<file path="src/rtl/minn_peak_detector.sv">
// minn_peak_detector: threshold-triggered peak search over the Minn timing metric,
// reporting the earliest maximum once SEARCH_LEN non-improving samples follow it.
module minn_peak_detector #(
    parameter int METRIC_WIDTH = 20,
    parameter int IDX_WIDTH    = 16,
    parameter int SEARCH_LEN   = 16,
    parameter int HOLDOFF_LEN  = 64
) (
    input  logic                           clk,
    input  logic                           rst,
    input  logic                           metric_valid,
    input  logic signed [METRIC_WIDTH-1:0] metric_in,
    input  logic signed [METRIC_WIDTH-1:0] threshold,
    output logic                           peak_valid,
    output logic signed [METRIC_WIDTH-1:0] peak_value,
    output logic        [IDX_WIDTH-1:0]    peak_index,
    output logic                           busy
);
    localparam int GW = (SEARCH_LEN < 1) ? 1 : $clog2(SEARCH_LEN + 1);
    localparam int HW = (HOLDOFF_LEN < 1) ? 1 : $clog2(HOLDOFF_LEN + 1);

    typedef enum logic [1:0] {IDLE, TRACK, HOLDOFF} state_t;

    state_t                          state_q;
    logic        [IDX_WIDTH-1:0]     sample_idx_q, max_idx_q;
    logic signed [METRIC_WIDTH-1:0]  max_q;
    logic        [GW-1:0]            gap_q, gap_d;
    logic        [HW-1:0]            hold_q, hold_d;

    assign gap_d  = gap_q + GW'(1);
    assign hold_d = hold_q + HW'(1);
    assign busy   = state_q != IDLE;

    always_ff @(posedge clk) begin
        if (rst) begin
            state_q      <= IDLE;
            sample_idx_q <= '0;
            max_q        <= '0;
            max_idx_q    <= '0;
            gap_q        <= '0;
            hold_q       <= '0;
            peak_valid   <= 1'b0;
            peak_value   <= '0;
            peak_index   <= '0;
        end else begin
            peak_valid <= 1'b0;
            if (metric_valid) begin
                sample_idx_q <= sample_idx_q + IDX_WIDTH'(1);
                case (state_q)
                    IDLE: if (metric_in > threshold) begin
                        state_q   <= TRACK;
                        max_q     <= metric_in;
                        max_idx_q <= sample_idx_q;
                        gap_q     <= '0;
                    end
                    TRACK: if (metric_in > max_q) begin
                        max_q     <= metric_in;
                        max_idx_q <= sample_idx_q;
                        gap_q     <= '0;
                    end else begin
                        gap_q <= gap_d;
                        // ties and sub-threshold samples only age the current maximum
                        if (gap_d == GW'(SEARCH_LEN)) begin
                            peak_valid <= 1'b1;
                            peak_value <= max_q;
                            peak_index <= max_idx_q;
                            hold_q     <= '0;
                            state_q    <= (HOLDOFF_LEN == 0) ? IDLE : HOLDOFF;
                        end
                    end
                    HOLDOFF: begin
                        hold_q <= hold_d;
                        if (hold_d == HW'(HOLDOFF_LEN)) state_q <= IDLE;
                    end
                    default: state_q <= IDLE;
                endcase
            end
        end
    end
endmodule

</file>
<file path="config.mk">
export PLATFORM = asap7
export DESIGN_NAME = minn_peak_detector
export DESIGN_NICKNAME = d
export VERILOG_FILES = /design/src/rtl/minn_peak_detector.sv
export SDC_FILE = /design/constraint.sdc
export NUM_CORES = 1
export LEC_CHECK = 0
export BUFFER_PORTS_ARGS = -buffer_cell BUFx2_ASAP7_75t_R
export CELL_PAD_IN_SITES_DETAIL_PLACEMENT = 1
export CELL_PAD_IN_SITES_GLOBAL_PLACEMENT = 2
export CORE_MARGIN = 1
export CORE_UTILIZATION = 33
export CORNER = WC
export DETAILED_ROUTE_END_ITERATION = 7
export HOLD_SLACK_MARGIN = 2.0
export PLACE_DENSITY = 0.85
export REMOVE_ABC_BUFFERS = 1
export SLEW_MARGIN = 20
export SYNTH_ARGS = -nofsm -noshare
export SYNTH_HDL_FRONTEND = slang
export SYNTH_SLANG_ARGS = --single-unit
</file>
<file path="constraint.sdc">
# times in ps, capacitances in fF
create_clock -name clk -period 1080 [get_ports clk]
set_input_delay 108 -clock clk [delete_from_list [all_inputs] [get_ports clk]]
set_output_delay 108 -clock clk [all_outputs]
set_load 2 [all_outputs]
</file>
==> results of run 1 <==
## cell type report
type                       instances  area, um^2  share of cell area (%)
timing repair buffer              85        6.65                    7.46
sequential                       103        30.0                    33.7
tap                              116        3.38                    3.80
inverter                          91        4.01                    4.50
multi-input combinational        396        42.9                    48.1
clock buffer                      12        1.55                    1.73
clock inverter                     4       0.583                   0.655
## cells in the final DEF, fill, tap and decap left out, drive strengths merged, types with 4 or more instances in the layout
master	count
OA22	4
OAI21	7
BUF	97
AO221	4
OA21	13
AND3	24
AND5	6
OR5	4
AND4	6
INV	94
DFFHQN	103
AO22	7
NAND2	72
AOI21	36
OR3	11
NOR2	12
AND2	19
XNOR2	19
AO21	43
OA211	60
AO32	4
XOR2	16
OR2	11
## worst max-delay path: stages, from the launching register on
cell and delay (ps):
DFFHQNx1_ASAP7_75t_R 110, XOR2x2_ASAP7_75t_R 62, AND5x1_ASAP7_75t_R 65, OA211x2_ASAP7_75t_R 45, AOI221x1_ASAP7_75t_R 31, AO221x1_ASAP7_75t_R 91
OR4x1_ASAP7_75t_R 146, BUFx6f_ASAP7_75t_R 83, NAND2x1_ASAP7_75t_R 36, OA211x2_ASAP7_75t_R 45
## power by group through the flow
stage               sequential, mW  clock (mW)  combinational (mW)
global route                 0.103      0.0576              0.0434
finish                       0.102      0.0544              0.0412
global placement             0.106           0              0.0403
detailed placement           0.106           0              0.0412
floorplan                    0.105           0              0.0350
CTS                          0.102      0.0556              0.0413
## routing by layer
layer	track usage (%)	up-vias	part of all wire, %
M1	-	2253	-
M2	14.0	2975	43
M3	12.0	159	48
M4	1.72	67	4.4
M5	2.13	4	4.4
M6	0	2	0
M7	0	-	0
## cell families (layout without fill, tap and decap cells)
family | Yosys count | in the layout
AOI/OAI and AO/OA | 189 | 189
and+or+nand+nor | 170 | 170
adders and majority gates | 2 | 2
xor gates and xnor gates | 35 | 35
DFF | 103 | 103
buffers and inverters | 175 | 192
## sequential cells by signal (all words and copies together), names as in the netlist
register and flops:
max_q 20, peak_value 20, max_idx_q 16, peak_index 16
sample_idx_q 16, hold_q 7, gap_q 5, state_q 2
peak_valid 1
## worst max path at each step
| stage | start | end | depth (start not counted) |
|---|---|---|---|
| CTS | max_q[10] | max_idx_q[3] | 9 |
| detailed placement | metric_in[10] | max_idx_q[10] | 10 |
| global placement | metric_in[10] | max_idx_q[12] | 10 |
| finish | max_q[10] | max_q[17] | 9 |
| floorplan | metric_in[8] | max_idx_q[0] | 7 |
| global route | max_q[10] | max_idx_q[0] | 9 |
## per-stage QoR
stage | cells | total power [mW]
2_1_floorplan | 590 | 0.140
3_3_place_gp | 789 | 0.146
3_5_place_dp | 791 | 0.147
4_1_cts | 807 | 0.199
5_1_grt | 807 | 0.203
6_report | 807 | 0.197
==> flow_summary.html, run 1 <==
<table>
<tr><th>Metric</th><th>Value</th></tr>
<tr><th colspan="2">Critical path</th></tr>
<tr><td>R2R setup slack</td><td>304 ps</td></tr>
<tr><td>Critical path type</td><td>flip-flop to flip-flop</td></tr>
<tr><td>Required time at the worst-slack endpoint</td><td>1157 ps</td></tr>
<tr><td>Endpoint type of the worst setup path</td><td>flip-flop</td></tr>
<tr><td>Data arrival time at the worst-slack endpoint</td><td>853 ps</td></tr>
<tr><td>R2r worst-path depth</td><td>9</td></tr>
<tr><td>Launch instance of the worst register-to-register path</td><td>max_q[10]</td></tr>
<tr><td>Worst setup SP type</td><td>flip-flop</td></tr>
<tr><td>Endpoint of the worst-slack reg-to-reg timing path</td><td>max_q[17]</td></tr>
<tr><td>Worst-path maximum fanout</td><td>56</td></tr>
<tr><th colspan="2">Floorplan</th></tr>
<tr><td>Die Y</td><td>17.9 um</td></tr>
<tr><td>Core Rows</td><td>58</td></tr>
<tr><td>Horizontal die dimension</td><td>17.9 um</td></tr>
<tr><td>Die ar.</td><td>320 um^2</td></tr>
<tr><td>Placeable core region</td><td>248 um^2</td></tr>
<tr><td>Num ports</td><td>81</td></tr>
<tr><td>Starting density of the core</td><td>33.7%</td></tr>
<tr><th colspan="2">Timing</th></tr>
<tr><td>Worst hold-check slack</td><td>63.4 ps</td></tr>
<tr><td>Remaining max-slew budget at the tightest pin</td><td>29.0%</td></tr>
<tr><td>Setup repair after global routing missed its margin</td><td>no</td></tr>
<tr><td>Post-Route Setup TNS</td><td>0 ps</td></tr>
<tr><td>Achievable Freq</td><td>1290 MHz</td></tr>
<tr><td>Final setup violation count</td><td>0</td></tr>
<tr><td>Worst setup skew after layout</td><td>8.06 ps</td></tr>
<tr><td>Fraction of the cycle the final worst path needs</td><td>71.9%</td></tr>
<tr><td>Fin. Hold Viols</td><td>0</td></tr>
<tr><td>Shortest clock period the worst path allows after layout</td><td>776 ps</td></tr>
<tr><td>Slew @ Worst Pin</td><td>227 ps</td></tr>
<tr><td>Worst path setup slack after routing</td><td>304 ps</td></tr>
<tr><td>Final max-slew violation count</td><td>0</td></tr>
<tr><th colspan="2">Routing</th></tr>
<tr><td>Detail Route Antenna Nets</td><td>0</td></tr>
<tr><td>Length of routed M3 wiring</td><td>763 um</td></tr>
<tr><td>Initial DRT Pass Iterations</td><td>4</td></tr>
<tr><td>Count of vias placed by the detailed router</td><td>5460</td></tr>
<tr><td>Routed wire length</td><td>1600 um</td></tr>
<tr><td>WL per Instance</td><td>1.99 um</td></tr>
<tr><td>DRC violation total after the first TritonRoute iteration</td><td>130</td></tr>
<tr><td>M2 routed wirelength after detailed routing</td><td>697 um</td></tr>
<tr><td>Ratio of routed vias to standard cells</td><td>6.77</td></tr>
<tr><td>Total length of routed M4 wires</td><td>71 um</td></tr>
<tr><td>Number of remaining DRC errors</td><td>0</td></tr>
<tr><th colspan="2">Min path</th></tr>
<tr><td>Worst min-delay path endpoint</td><td>max_q[6]</td></tr>
<tr><td>Hold path startpoint</td><td>metric_in[6]</td></tr>
<tr><td>Cell depth of the worst hold path</td><td>2</td></tr>
<tr><td>Worst hold path class</td><td>input pin to flip-flop</td></tr>
<tr><th colspan="2">Synthesis</th></tr>
<tr><td>Sequential-to-total area share from yosys stat</td><td>36.0%</td></tr>
<tr><td>Synthesized-area fraction occupied by ao, oa, aoi and oai cells</td><td>25.8%</td></tr>
<tr><td>Main combinational cell family by area after synthesis</td><td>compound AO/OA/AOI/OAI gates</td></tr>
<tr><td>Post-synthesis cell type count</td><td>36</td></tr>
<tr><td>Number of storage elements in the synthesis netlist</td><td>103</td></tr>
<tr><td>Post-synth top cells</td><td>DFFHQNx1_ASAP7_75t_R (103), INVx1_ASAP7_75t_R (91), BUFx2_ASAP7_75t_R (74)</td></tr>
<tr><td>Mapped cell area</td><td>83.4 um^2</td></tr>
<tr><td>Most area-hungry cell type in the Yosys netlist</td><td>DFFHQNx1_ASAP7_75t_R</td></tr>
<tr><td>Xor/xnor share of the synthesized area</td><td>6.73%</td></tr>
<tr><td>Top_reg_cell synth</td><td>DFFHQNx1_ASAP7_75t_R</td></tr>
<tr><td>Top cell type's share of synthesized area</td><td>36.0%</td></tr>
<tr><td>Adder-cell share of the synthesized area</td><td>0.315%</td></tr>
<tr><td>Ys async rst share</td><td>0%</td></tr>
<tr><td>Simple-gate share of the synthesized area</td><td>18.5%</td></tr>
<tr><td>Mean cell area of the mapped netlist</td><td>0.124 um^2</td></tr>
<tr><td>Most common cell in the netlist</td><td>DFFHQNx1_ASAP7_75t_R</td></tr>
<tr><td>Synthesis Warnings</td><td>1</td></tr>
<tr><td>Number of instances in the synthesized netlist</td><td>674</td></tr>
<tr><td>Largest cells by area after synthesis</td><td>DFFHQNx1_ASAP7_75t_R (36%), OA211x2_ASAP7_75t_R (8.4%), NAND2x1_ASAP7_75t_R (7.5%)</td></tr>
<tr><th colspan="2">Clock tree</th></tr>
<tr><td>Skew-Pair Late Insertion Delay</td><td>99 ps</td></tr>
<tr><td>Clock slew at the register clock pins of the worst setup and hold paths</td><td>48 ps</td></tr>
<tr><td>Buffer count from post-CTS setup fixing</td><td>0</td></tr>
<tr><td>CTS H-tree depth</td><td>3</td></tr>
<tr><td>Number of resized instances in the post-cts repair step</td><td>0</td></tr>
<tr><td>Number of buffers added to fix hold violations after cts</td><td>0</td></tr>
<tr><td>Clock tree from TritonCTS</td><td>done</td></tr>
<tr><td>Max clock buf depth</td><td>2</td></tr>
<tr><td>Total clock sinks</td><td>103</td></tr>
<tr><td>Number of buffers added by the clock tree synthesis step</td><td>9</td></tr>
<tr><td>Root Driver</td><td>BUFx4_ASAP7_75t_R</td></tr>
<tr><th colspan="2">Status</th></tr>
<tr><td>Result of the run</td><td>finished clean</td></tr>
<tr><th colspan="2">Power</th></tr>
<tr><td>Relative contribution of sequential cells to total power</td><td>51.6%</td></tr>
<tr><td>Internal power summed over all cells</td><td>0.141 mW</td></tr>
<tr><td>Clk pwr share</td><td>27.5%</td></tr>
<tr><td>Maximum ir drop on the vdd rail</td><td>0.756 mV</td></tr>
<tr><td>Power density of the placed cells</td><td>2220 nW/um^2</td></tr>
<tr><td>Switching share of power</td><td>28.0%</td></tr>
<tr><td>Power spent charging and discharging nets</td><td>0.0554 mW</td></tr>
<tr><td>Part of the power in combinational logic</td><td>20.8%</td></tr>
<tr><td>Leak Pwr</td><td>1080 nW</td></tr>
<tr><th colspan="2">Finish</th></tr>
<tr><td>Nets</td><td>729</td></tr>
<tr><td>Antenna fix cells</td><td>0</td></tr>
<tr><td>Final Util</td><td>36.0%</td></tr>
<tr><td>Summed area of non-filler cells in the final layout</td><td>89.1 um^2</td></tr>
<tr><td>Fraction of layout instances using a drive strength above 1</td><td>36.0%</td></tr>
<tr><td>Area growth from synthesis to layout</td><td>6.78%</td></tr>
<tr><td>Total of fill cells in the finished design</td><td>1454</td></tr>
<tr><th colspan="2">Flow run</th></tr>
<tr><td>Number of max-capacitance violations reported</td><td>0</td></tr>
<tr><th colspan="2">Place</th></tr>
<tr><td>Placed Instance Area</td><td>87.0 um^2</td></tr>
<tr><td>Port-buffer cells</td><td>80</td></tr>
<tr><td>GP Congestion</td><td>0.534</td></tr>
<tr><td>Placed wire-length estimate after detailed placement</td><td>1170 um</td></tr>
<tr><td>DP Worst Slack</td><td>292 ps</td></tr>
<tr><th colspan="2">Global route</th></tr>
<tr><td>Vias in the first global route</td><td>5350</td></tr>
<tr><td>Total track usage</td><td>6.12%</td></tr>
<tr><td>Global-route wire length before repair</td><td>2580 um</td></tr>
<tr><td>Grt ovf</td><td>0</td></tr>
<tr><td>Largest net degree at the start of global routing</td><td>57</td></tr>
</table>
Power figures use the tool's default switching activity.
==> inputs of run 2 (changes only) <==
clock period = 764 ps   (was 1080 ps; I/O delays follow)
==> run 2 against run 1 <==
Against the previous run:
- clock power up 24%
- worst hold slack worse by 31 ps
- register-to-register slack lost 220 ps
- critical path depth unchanged
- sequential cell count is the same
- utilization fell by 0.22 points
- power rose by 36%
- routed wire length grew 0.37%
- sequential power up 41%
- critical path type unchanged
- critical endpoint is now max_idx_q[1]
- largest power group unchanged
==> flow_summary.html, run 2 (synthesis gave the netlist of run 1 again) <==
<table>
<tr><th>Metric</th><th>Value</th></tr>
<tr><th colspan="2">Timing</th></tr>
<tr><td>Final setup violation count</td><td>0 (unchanged)</td></tr>
<tr><td>Post-Route Setup TNS</td><td>0 ps (unchanged)</td></tr>
<tr><td>Fin. Hold Viols</td><td>0 (unchanged)</td></tr>
<tr><td>Final max-slew violation count</td><td>0 (unchanged)</td></tr>
<tr><td>Fraction of the cycle the final worst path needs</td><td>89.4% (+17 points)</td></tr>
<tr><td>Remaining max-slew budget at the tightest pin</td><td>26.7% (-2.3 points)</td></tr>
<tr><td>Slew @ Worst Pin</td><td>235 ps (+7.36 ps)</td></tr>
<tr><td>Worst setup skew after layout</td><td>7.14 ps (-0.927 ps)</td></tr>
<tr><td>Achievable Freq</td><td>1460 MHz (+14%)</td></tr>
<tr><td>Setup repair after global routing missed its margin</td><td>no</td></tr>
<tr><td>Worst path setup slack after routing</td><td>81.3 ps (-223 ps)</td></tr>
<tr><td>Shortest clock period the worst path allows after layout</td><td>683 ps (-93.5 ps)</td></tr>
<tr><th colspan="2">Critical path</th></tr>
<tr><td>Critical Path Stages</td><td>9 (unchanged)</td></tr>
<tr><td>Required time at the worst-slack endpoint</td><td>840 ps (-317 ps)</td></tr>
<tr><td>Endpoint type of the worst setup path</td><td>flip-flop</td></tr>
<tr><td>Worst-path maximum fanout</td><td>44 (-21%)</td></tr>
<tr><td>Max stage delay cell, worst path</td><td>DFFHQNx1_ASAP7_75t_R</td></tr>
<tr><td>Endpoint of the worst-slack reg-to-reg timing path</td><td>max_idx_q[1]</td></tr>
<tr><td>R2r worst-path depth</td><td>9 (unchanged)</td></tr>
<tr><td>Stage delay of the slowest cell on the critical path</td><td>110 ps (-36 ps)</td></tr>
<tr><td>Launch instance of the worst register-to-register path</td><td>max_q[10]</td></tr>
<tr><td>Critical path cell sequence</td><td>XOR2x2, AND5x1, OA211x2, AOI221x1, AO221x1, OR4x1, BUFx3, NAND2x1, OA211x2</td></tr>
<tr><td>Crit path buf inv count</td><td>1 (unchanged)</td></tr>
<tr><td>Data arrival time at the worst-slack endpoint</td><td>759 ps (-94 ps)</td></tr>
<tr><td>R2R setup slack</td><td>81 ps (-223 ps)</td></tr>
<tr><td>Most repeated library cell on the critical path</td><td>OA211x2_ASAP7_75t_R</td></tr>
<tr><td>Top cell family by delay on the critical path</td><td>compound AO/OA/AOI/OAI gates</td></tr>
<tr><td>Worst setup SP type</td><td>flip-flop</td></tr>
<tr><td>Worst Setup SP</td><td>max_q[10]</td></tr>
<tr><td>Capturing element of the worst setup path</td><td>max_idx_q[1]</td></tr>
<tr><td>Critical path type</td><td>flip-flop to flip-flop</td></tr>
<tr><th colspan="2">Floorplan</th></tr>
<tr><td>Placeable core region</td><td>248 um^2 (unchanged)</td></tr>
<tr><td>Horizontal die dimension</td><td>17.9 um (unchanged)</td></tr>
<tr><td>Num ports</td><td>81 (unchanged)</td></tr>
<tr><td>Die Y</td><td>17.9 um (unchanged)</td></tr>
<tr><td>Starting density of the core</td><td>33.7% (unchanged)</td></tr>
<tr><td>Core Rows</td><td>58 (unchanged)</td></tr>
<tr><td>Die ar.</td><td>320 um^2 (unchanged)</td></tr>
<tr><th colspan="2">Routing</th></tr>
<tr><td>Routed wire length</td><td>1610 um (+0.37%)</td></tr>
<tr><td>Initial DRT Pass Iterations</td><td>4 (unchanged)</td></tr>
<tr><td>Number of remaining DRC errors</td><td>0 (unchanged)</td></tr>
<tr><td>Count of vias placed by the detailed router</td><td>5543 (+1.5%)</td></tr>
<tr><td>WL per Instance</td><td>1.99 um (about the same)</td></tr>
<tr><td>Detail Route Antenna Nets</td><td>0 (unchanged)</td></tr>
<tr><td>Ratio of routed vias to standard cells</td><td>6.84 (+1.1%)</td></tr>
<tr><td>DRC violation total after the first TritonRoute iteration</td><td>128 (-1.5%)</td></tr>
<tr><th colspan="2">Place</th></tr>
<tr><td>DP Worst Slack</td><td>86.7 ps (-205 ps)</td></tr>
<tr><td>GP Congestion</td><td>0.537 (+0.67%)</td></tr>
<tr><td>Placed wire-length estimate after detailed placement</td><td>1180 um (+0.61%)</td></tr>
<tr><td>Port-buffer cells</td><td>80 (unchanged)</td></tr>
<tr><th colspan="2">Global route</th></tr>
<tr><td>Largest net degree at the start of global routing</td><td>52 (-8.8%)</td></tr>
<tr><td>Grt ovf</td><td>0 (unchanged)</td></tr>
<tr><td>Total track usage</td><td>6.08% (-0.039 points)</td></tr>
<tr><td>Vias in the first global route</td><td>5373 (+0.43%)</td></tr>
<tr><td>Global-route wire length before repair</td><td>2540 um (-1.6%)</td></tr>
<tr><th colspan="2">Power</th></tr>
<tr><td>Relative contribution of sequential cells to total power</td><td>53.6% (+2.0 points)</td></tr>
<tr><td>Power spent charging and discharging nets</td><td>0.0762 mW (+38%)</td></tr>
<tr><td>Part of the power in combinational logic</td><td>21.4% (+0.6 points)</td></tr>
<tr><td>Leak Pwr</td><td>1080 nW (-0.48%)</td></tr>
<tr><td>Power density of the placed cells</td><td>3040 nW/um^2 (+37%)</td></tr>
<tr><td>Switching share of power</td><td>28.3% (+0.30 points)</td></tr>
<tr><td>Maximum ir drop on the vdd rail</td><td>0.876 mV (+16%)</td></tr>
<tr><td>Internal power summed over all cells</td><td>0.192 mW (+36%)</td></tr>
<tr><td>Clk pwr share</td><td>25.1% (-2.4 points)</td></tr>
<tr><td>Post-layout total power</td><td>0.269 mW (+36%)</td></tr>
<tr><th colspan="2">Clock tree</th></tr>
<tr><td>Max clock buf depth</td><td>2 (unchanged)</td></tr>
<tr><td>Total clock sinks</td><td>103 (unchanged)</td></tr>
<tr><td>Buffer count from post-CTS setup fixing</td><td>0 (unchanged)</td></tr>
<tr><td>CTS H-tree depth</td><td>3 (unchanged)</td></tr>
<tr><td>Clock tree from TritonCTS</td><td>done</td></tr>
<tr><td>Number of resized instances in the post-cts repair step</td><td>0 (unchanged)</td></tr>
<tr><td>Number of buffers added by the clock tree synthesis step</td><td>9 (unchanged)</td></tr>
<tr><td>Skew-Pair Late Insertion Delay</td><td>98 ps (about the same)</td></tr>
<tr><td>Clock slew at the register clock pins of the worst setup and hold paths</td><td>45 ps (-3 ps)</td></tr>
<tr><td>Number of buffers added to fix hold violations after cts</td><td>0 (unchanged)</td></tr>
<tr><td>Root Driver</td><td>BUFx4_ASAP7_75t_R</td></tr>
<tr><th colspan="2">Finish</th></tr>
<tr><td>Area growth from synthesis to layout</td><td>6.12%</td></tr>
<tr><td>Registers with the highest flip-flop counts</td><td>max_q (20), peak_value (20)</td></tr>
<tr><td>Fraction of layout instances using a drive strength above 1</td><td>36.3% (+0.28 points)</td></tr>
<tr><td>Most frequent cells in the layout</td><td>DFFHQNx1_ASAP7_75t_R (103), INVx1_ASAP7_75t_R (90), BUFx2_ASAP7_75t_R (86), NAND2x1_ASAP7_75t_R (72), OA211x2_ASAP7_75t_R (60)</td></tr>
<tr><td>Most common library cell in the layout ignoring fill and taps</td><td>DFFHQNx1_ASAP7_75t_R</td></tr>
<tr><td>Nets</td><td>732 (+0.41%)</td></tr>
<tr><td>Antenna fix cells</td><td>0 (unchanged)</td></tr>
<tr><th colspan="2">Flow run</th></tr>
<tr><td>Number of max-capacitance violations reported</td><td>0 (unchanged)</td></tr>
<tr><th colspan="2">Status</th></tr>
<tr><td>Result of the run</td><td>finished clean</td></tr>
<tr><th colspan="2">Min path</th></tr>
<tr><td>Worst hold path class</td><td>input pin to flip-flop</td></tr>
</table>
## run 2: per-stage QoR
step / hold slack (ps) / instances / cell area, um^2 / util, %
after floorplan: 67.7 / 590 / 76.9 / -
after global placement: 78.0 / 794 / 86.9 / 35.1
after detailed placement: 78.4 / 794 / 86.9 / 35.1
after CTS: 26.6 / 810 / 88.5 / 35.7
after global routing: 23.9 / 810 / 88.5 / 35.7
final: 32.0 / 810 / 88.5 / 35.7
## run 2: cell type report
type	count	area [um^2]
inverter	91	4.01
fill	1437	159
clock buffer	13	1.34
timing repair buffer	88	6.58
tap	116	3.38
clock inverter	3	0.306
multi-input combinational	396	42.9
sequential	103	30.0
## run 2: worst min path at each step
| stage | start | end | slack [ps] | cells after the start |
|---|---|---|---|---|
| floorplan | rst | gap_q[2] | 68 | 1 |
| global placement | peak_value[4] | peak_value[4] | 78 | 1 |
| detailed placement | peak_index[14] | peak_index[14] | 78 | 1 |
| CTS | metric_in[8] | max_q[8] | 27 | 2 |
| global route | metric_in[8] | max_q[8] | 24 | 2 |
| finish | metric_in[8] | max_q[8] | 32 | 2 |
## run 2: power by group through the flow
stage / clock network, mW / logic, mW / registers [mW]
final: 0.0674 / 0.0574 / 0.144
after global routing: 0.0728 / 0.0606 / 0.145
after CTS: 0.0694 / 0.0576 / 0.144
after detailed placement: 0 / 0.0574 / 0.150
after global placement: 0 / 0.0570 / 0.150
after floorplan: 0 / 0.0492 / 0.148
## run 2: worst reg2reg max path: stages (launching register included)
cell and delay (ps):
DFFHQNx1_ASAP7_75t_R 110, XOR2x2_ASAP7_75t_R 63, AND5x1_ASAP7_75t_R 65, OA211x2_ASAP7_75t_R 45, AOI221x1_ASAP7_75t_R 30, AO221x1_ASAP7_75t_R 88, OR4x1_ASAP7_75t_R 75, BUFx3_ASAP7_75t_R 81
NAND2x1_ASAP7_75t_R 60, OA211x2_ASAP7_75t_R 45
## run 2: per-layer routing
layer  share of wire [%]  global-route usage (%)  wire length (um)  vias to the layer above
M3                    48                    11.9               768                      180
M4                   5.2                    1.92                84                       74
M1                     -                       -                 -                     2259
M7                     0                       0                 0                        -
M2                    43                    13.8               690                     3024
M6                     0                       0                 0                        2
M5                   4.0                    2.11                65                        4
==> inputs of run 3 (changes only) <==
RECOVER_POWER = 50   (was unset)
==> run 3 against run 2 <==
Against the previous run:
- the run now ends with slew limit unresolved
- clock power about the same
- via count down 0.36%
- sequential cell count unchanged
- worst hold slack worse by 0.21 ps
- final area about the same
- power about the same
- fmax down 0.13%
- sequential power about the same
- utilization about the same
- largest cell class unchanged
==> flow_summary.html, run 3 (synthesis gave the netlist of run 1 again) <==
<table>
<tr><th>Metric</th><th>Value</th></tr>
<tr><th colspan="2">Routing</th></tr>
<tr><td>Number of remaining DRC errors</td><td>0 (unchanged)</td></tr>
<tr><td>WL per Instance</td><td>1.99 um (about the same)</td></tr>
<tr><td>Routed wire length</td><td>1610 um (about the same)</td></tr>
<tr><td>Detail Route Antenna Nets</td><td>0 (unchanged)</td></tr>
<tr><td>Ratio of routed vias to standard cells</td><td>6.82 (-0.36%)</td></tr>
<tr><td>Initial DRT Pass Iterations</td><td>4 (unchanged)</td></tr>
<tr><td>DRC violation total after the first TritonRoute iteration</td><td>118 (-7.8%)</td></tr>
<tr><td>Count of vias placed by the detailed router</td><td>5523 (-0.36%)</td></tr>
<tr><th colspan="2">Finish</th></tr>
<tr><td>Summed area of non-filler cells in the final layout</td><td>88.5 um^2 (about the same)</td></tr>
<tr><td>Registers with the highest flip-flop counts</td><td>max_q (20), peak_value (20)</td></tr>
<tr><td>Most frequent cells in the layout</td><td>DFFHQNx1_ASAP7_75t_R (103), INVx1_ASAP7_75t_R (91), BUFx2_ASAP7_75t_R (86), NAND2x1_ASAP7_75t_R (72), OA211x2_ASAP7_75t_R (60)</td></tr>
<tr><td>Total of fill cells in the finished design</td><td>1437 (unchanged)</td></tr>
<tr><td>Antenna fix cells</td><td>0 (unchanged)</td></tr>
<tr><td>Register cell area after layout</td><td>30.0 um^2 (unchanged)</td></tr>
<tr><td>Fraction of layout instances using a drive strength above 1</td><td>36.2% (-0.14 points)</td></tr>
<tr><td>Nets</td><td>732 (unchanged)</td></tr>
<tr><td>Area growth from synthesis to layout</td><td>6.08% (about the same)</td></tr>
<tr><td>Total area of multi-input combinational cells</td><td>42.9 um^2 (unchanged)</td></tr>
<tr><td>Most common library cell in the layout ignoring fill and taps</td><td>DFFHQNx1_ASAP7_75t_R</td></tr>
<tr><th colspan="2">Floorplan</th></tr>
<tr><td>Num ports</td><td>81 (unchanged)</td></tr>
<tr><td>Horizontal die dimension</td><td>17.9 um (unchanged)</td></tr>
<tr><td>Placeable core region</td><td>248 um^2 (unchanged)</td></tr>
<tr><td>Core Rows</td><td>58 (unchanged)</td></tr>
<tr><td>Starting density of the core</td><td>33.7% (unchanged)</td></tr>
<tr><td>Die ar.</td><td>320 um^2 (unchanged)</td></tr>
<tr><td>Die Y</td><td>17.9 um (unchanged)</td></tr>
<tr><th colspan="2">Place</th></tr>
<tr><td>Placed Instance Area</td><td>86.9 um^2 (unchanged)</td></tr>
<tr><td>GP Congestion</td><td>0.537 (unchanged)</td></tr>
<tr><td>Port-buffer cells</td><td>80 (unchanged)</td></tr>
<tr><td>Placed wire-length estimate after detailed placement</td><td>1180 um (unchanged)</td></tr>
<tr><th colspan="2">Timing</th></tr>
<tr><td>Worst setup skew after layout</td><td>7.39 ps (+0.255 ps)</td></tr>
<tr><td>Fin. Hold Viols</td><td>0 (unchanged)</td></tr>
<tr><td>Fraction of the cycle the final worst path needs</td><td>89.5% (+0.12 points)</td></tr>
<tr><td>Final max-slew violation count</td><td>52 (+52)</td></tr>
<tr><td>Shortest clock period the worst path allows after layout</td><td>684 ps (+0.899 ps)</td></tr>
<tr><td>Slew @ Worst Pin</td><td>494 ps (+259 ps)</td></tr>
<tr><td>Final setup violation count</td><td>0 (unchanged)</td></tr>
<tr><td>Setup repair after global routing missed its margin</td><td>no</td></tr>
<tr><td>Remaining max-slew budget at the tightest pin</td><td>-54.2% (-81 points)</td></tr>
<tr><td>Achievable Freq</td><td>1460 MHz (-0.13%)</td></tr>
<tr><th colspan="2">Critical path</th></tr>
<tr><td>Data arrival time at the worst-slack endpoint</td><td>759 ps (about the same)</td></tr>
<tr><td>Launch instance of the worst register-to-register path</td><td>max_q[10]</td></tr>
<tr><td>Stage delay of the slowest cell on the critical path</td><td>111 ps (about the same)</td></tr>
<tr><td>R2R setup slack</td><td>80 ps (about the same)</td></tr>
<tr><td>Most repeated library cell on the critical path</td><td>OA211x2_ASAP7_75t_R</td></tr>
<tr><td>Endpoint type of the worst setup path</td><td>flip-flop</td></tr>
<tr><td>Critical path type</td><td>flip-flop to flip-flop</td></tr>
<tr><td>Required time at the worst-slack endpoint</td><td>839 ps (about the same)</td></tr>
<tr><td>Endpoint of the worst-slack reg-to-reg timing path</td><td>max_idx_q[2]</td></tr>
<tr><td>Worst setup SP type</td><td>flip-flop</td></tr>
<tr><td>Critical path cell sequence</td><td>XOR2x2, AND5x1, OA211x2, AOI221x1, AO221x1, OR4x1, BUFx3, NAND2x1, OA211x2</td></tr>
<tr><td>Max stage delay cell, worst path</td><td>DFFHQNx1_ASAP7_75t_R</td></tr>
<tr><td>Worst-path maximum fanout</td><td>44 (unchanged)</td></tr>
<tr><td>R2r worst-path depth</td><td>9 (unchanged)</td></tr>
<tr><th colspan="2">Clock tree</th></tr>
<tr><td>CTS H-tree depth</td><td>3 (unchanged)</td></tr>
<tr><td>Skew-Pair Late Insertion Delay</td><td>98 ps (about the same)</td></tr>
<tr><td>Total clock sinks</td><td>103 (unchanged)</td></tr>
<tr><td>Max clock buf depth</td><td>2 (unchanged)</td></tr>
<tr><td>Number of resized instances in the post-cts repair step</td><td>0 (unchanged)</td></tr>
<tr><td>Number of buffers added by the clock tree synthesis step</td><td>9 (unchanged)</td></tr>
<tr><td>Clock slew at the register clock pins of the worst setup and hold paths</td><td>45 ps (about the same)</td></tr>
<tr><td>Clock tree from TritonCTS</td><td>done</td></tr>
<tr><td>Root Driver</td><td>BUFx4_ASAP7_75t_R</td></tr>
<tr><td>Number of buffers added to fix hold violations after cts</td><td>0 (unchanged)</td></tr>
<tr><td>Buffer count from post-CTS setup fixing</td><td>0 (unchanged)</td></tr>
<tr><th colspan="2">Global route</th></tr>
<tr><td>Total track usage</td><td>6.08% (unchanged)</td></tr>
<tr><td>Routing layer with the top usage in global route</td><td>M2</td></tr>
<tr><td>Grt ovf</td><td>0 (unchanged)</td></tr>
<tr><td>Vias in the first global route</td><td>5373 (unchanged)</td></tr>
<tr><td>Largest net degree at the start of global routing</td><td>52 (unchanged)</td></tr>
<tr><td>Fraction of M3 tracks used by global routing</td><td>11.9% (unchanged)</td></tr>
<tr><td>Grt M4 use</td><td>1.92% (unchanged)</td></tr>
<tr><td>M2 Resource Use GR</td><td>13.8% (unchanged)</td></tr>
<tr><td>Global-route wire length before repair</td><td>2540 um (unchanged)</td></tr>
<tr><th colspan="2">Flow run</th></tr>
<tr><td>Number of max-capacitance violations reported</td><td>0 (unchanged)</td></tr>
<tr><th colspan="2">Power</th></tr>
<tr><td>Post-layout total power</td><td>0.269 mW (about the same)</td></tr>
<tr><td>Power density of the placed cells</td><td>3040 nW/um^2 (about the same)</td></tr>
<tr><td>Maximum ir drop on the vdd rail</td><td>0.878 mV (+0.22%)</td></tr>
<tr><td>Leak Pwr</td><td>1080 nW (about the same)</td></tr>
<tr><th colspan="2">Min path</th></tr>
<tr><td>Cell depth of the worst hold path</td><td>2 (unchanged)</td></tr>
<tr><td>Worst hold path class</td><td>input pin to flip-flop</td></tr>
<tr><td>Worst min-delay path endpoint</td><td>max_q[8]</td></tr>
<tr><td>Hold path startpoint</td><td>metric_in[8]</td></tr>
<tr><th colspan="2">Status</th></tr>
<tr><td>Violations in the final reports</td><td>slew limit</td></tr>
<tr><td>Result of the run</td><td>complete, but fails checks</td></tr>
</table>
-- run 3: per-layer routing --
| metal | vias to the layer above | wire [um] |
|---|---|---|
| M7 | - | 0 |
| M6 | 2 | 0 |
| M5 | 4 | 65 |
| M4 | 74 | 85 |
| M3 | 167 | 767 |
| M2 | 3017 | 688 |
| M1 | 2259 | - |
-- run 3: where the power goes --
group	switching [mW]	internal, mW
Sequential	0.00822	0.136
Combinational	0.0258	0.0308
Clock	0.0422	0.0253
-- run 3: critical path, delay by kind of cell (launching register included) --
| kind | cells | cell delay [ps] |
|---|---|---|
| xor gates and xnor gates | 1 | 63 |
| DFF | 1 | 111 |
| and+or+nand+nor | 3 | 176 |
| AOI/OAI and AO/OA | 4 | 209 |
| buffers and inverters | 1 | 81 |
-- run 3: worst max path at each step --
stage                  startpoint       endpoint
CTS                     max_q[10]  max_idx_q[11]
floorplan                max_q[3]   max_idx_q[0]
global route            max_q[10]      max_q[13]
global placement    metric_in[10]      max_q[11]
finish                  max_q[10]   max_idx_q[2]
detailed placement  metric_in[10]  max_idx_q[11]
-- run 3: through the flow --
stage | worst slack [ps] | hold slack [ps] | TNS, ps | cells | utilization [%]
2_1_floorplan | -114 | 67.7 | -4107 | 590 | -
3_3_place_gp | 92.3 | 78.0 | 0 | 794 | 35.1
3_5_place_dp | 86.7 | 78.4 | 0 | 794 | 35.1
4_1_cts | 88.0 | 26.6 | 0 | 810 | 35.7
5_1_grt | 53.4 | 23.9 | 0 | 810 | 35.7
6_report | 80.4 | 31.8 | 0 | 810 | 35.7
-- run 3: area by class of cell --
cell class,count,area share (%)
Multi-Input combinational cell,396,48.5
Sequential cell,103,33.9
Timing Repair Buffer,88,7.43
Inverter,91,4.50
Tap cell,116,3.82
Clock buffer,13,1.52
Clock inverter,3,0.346
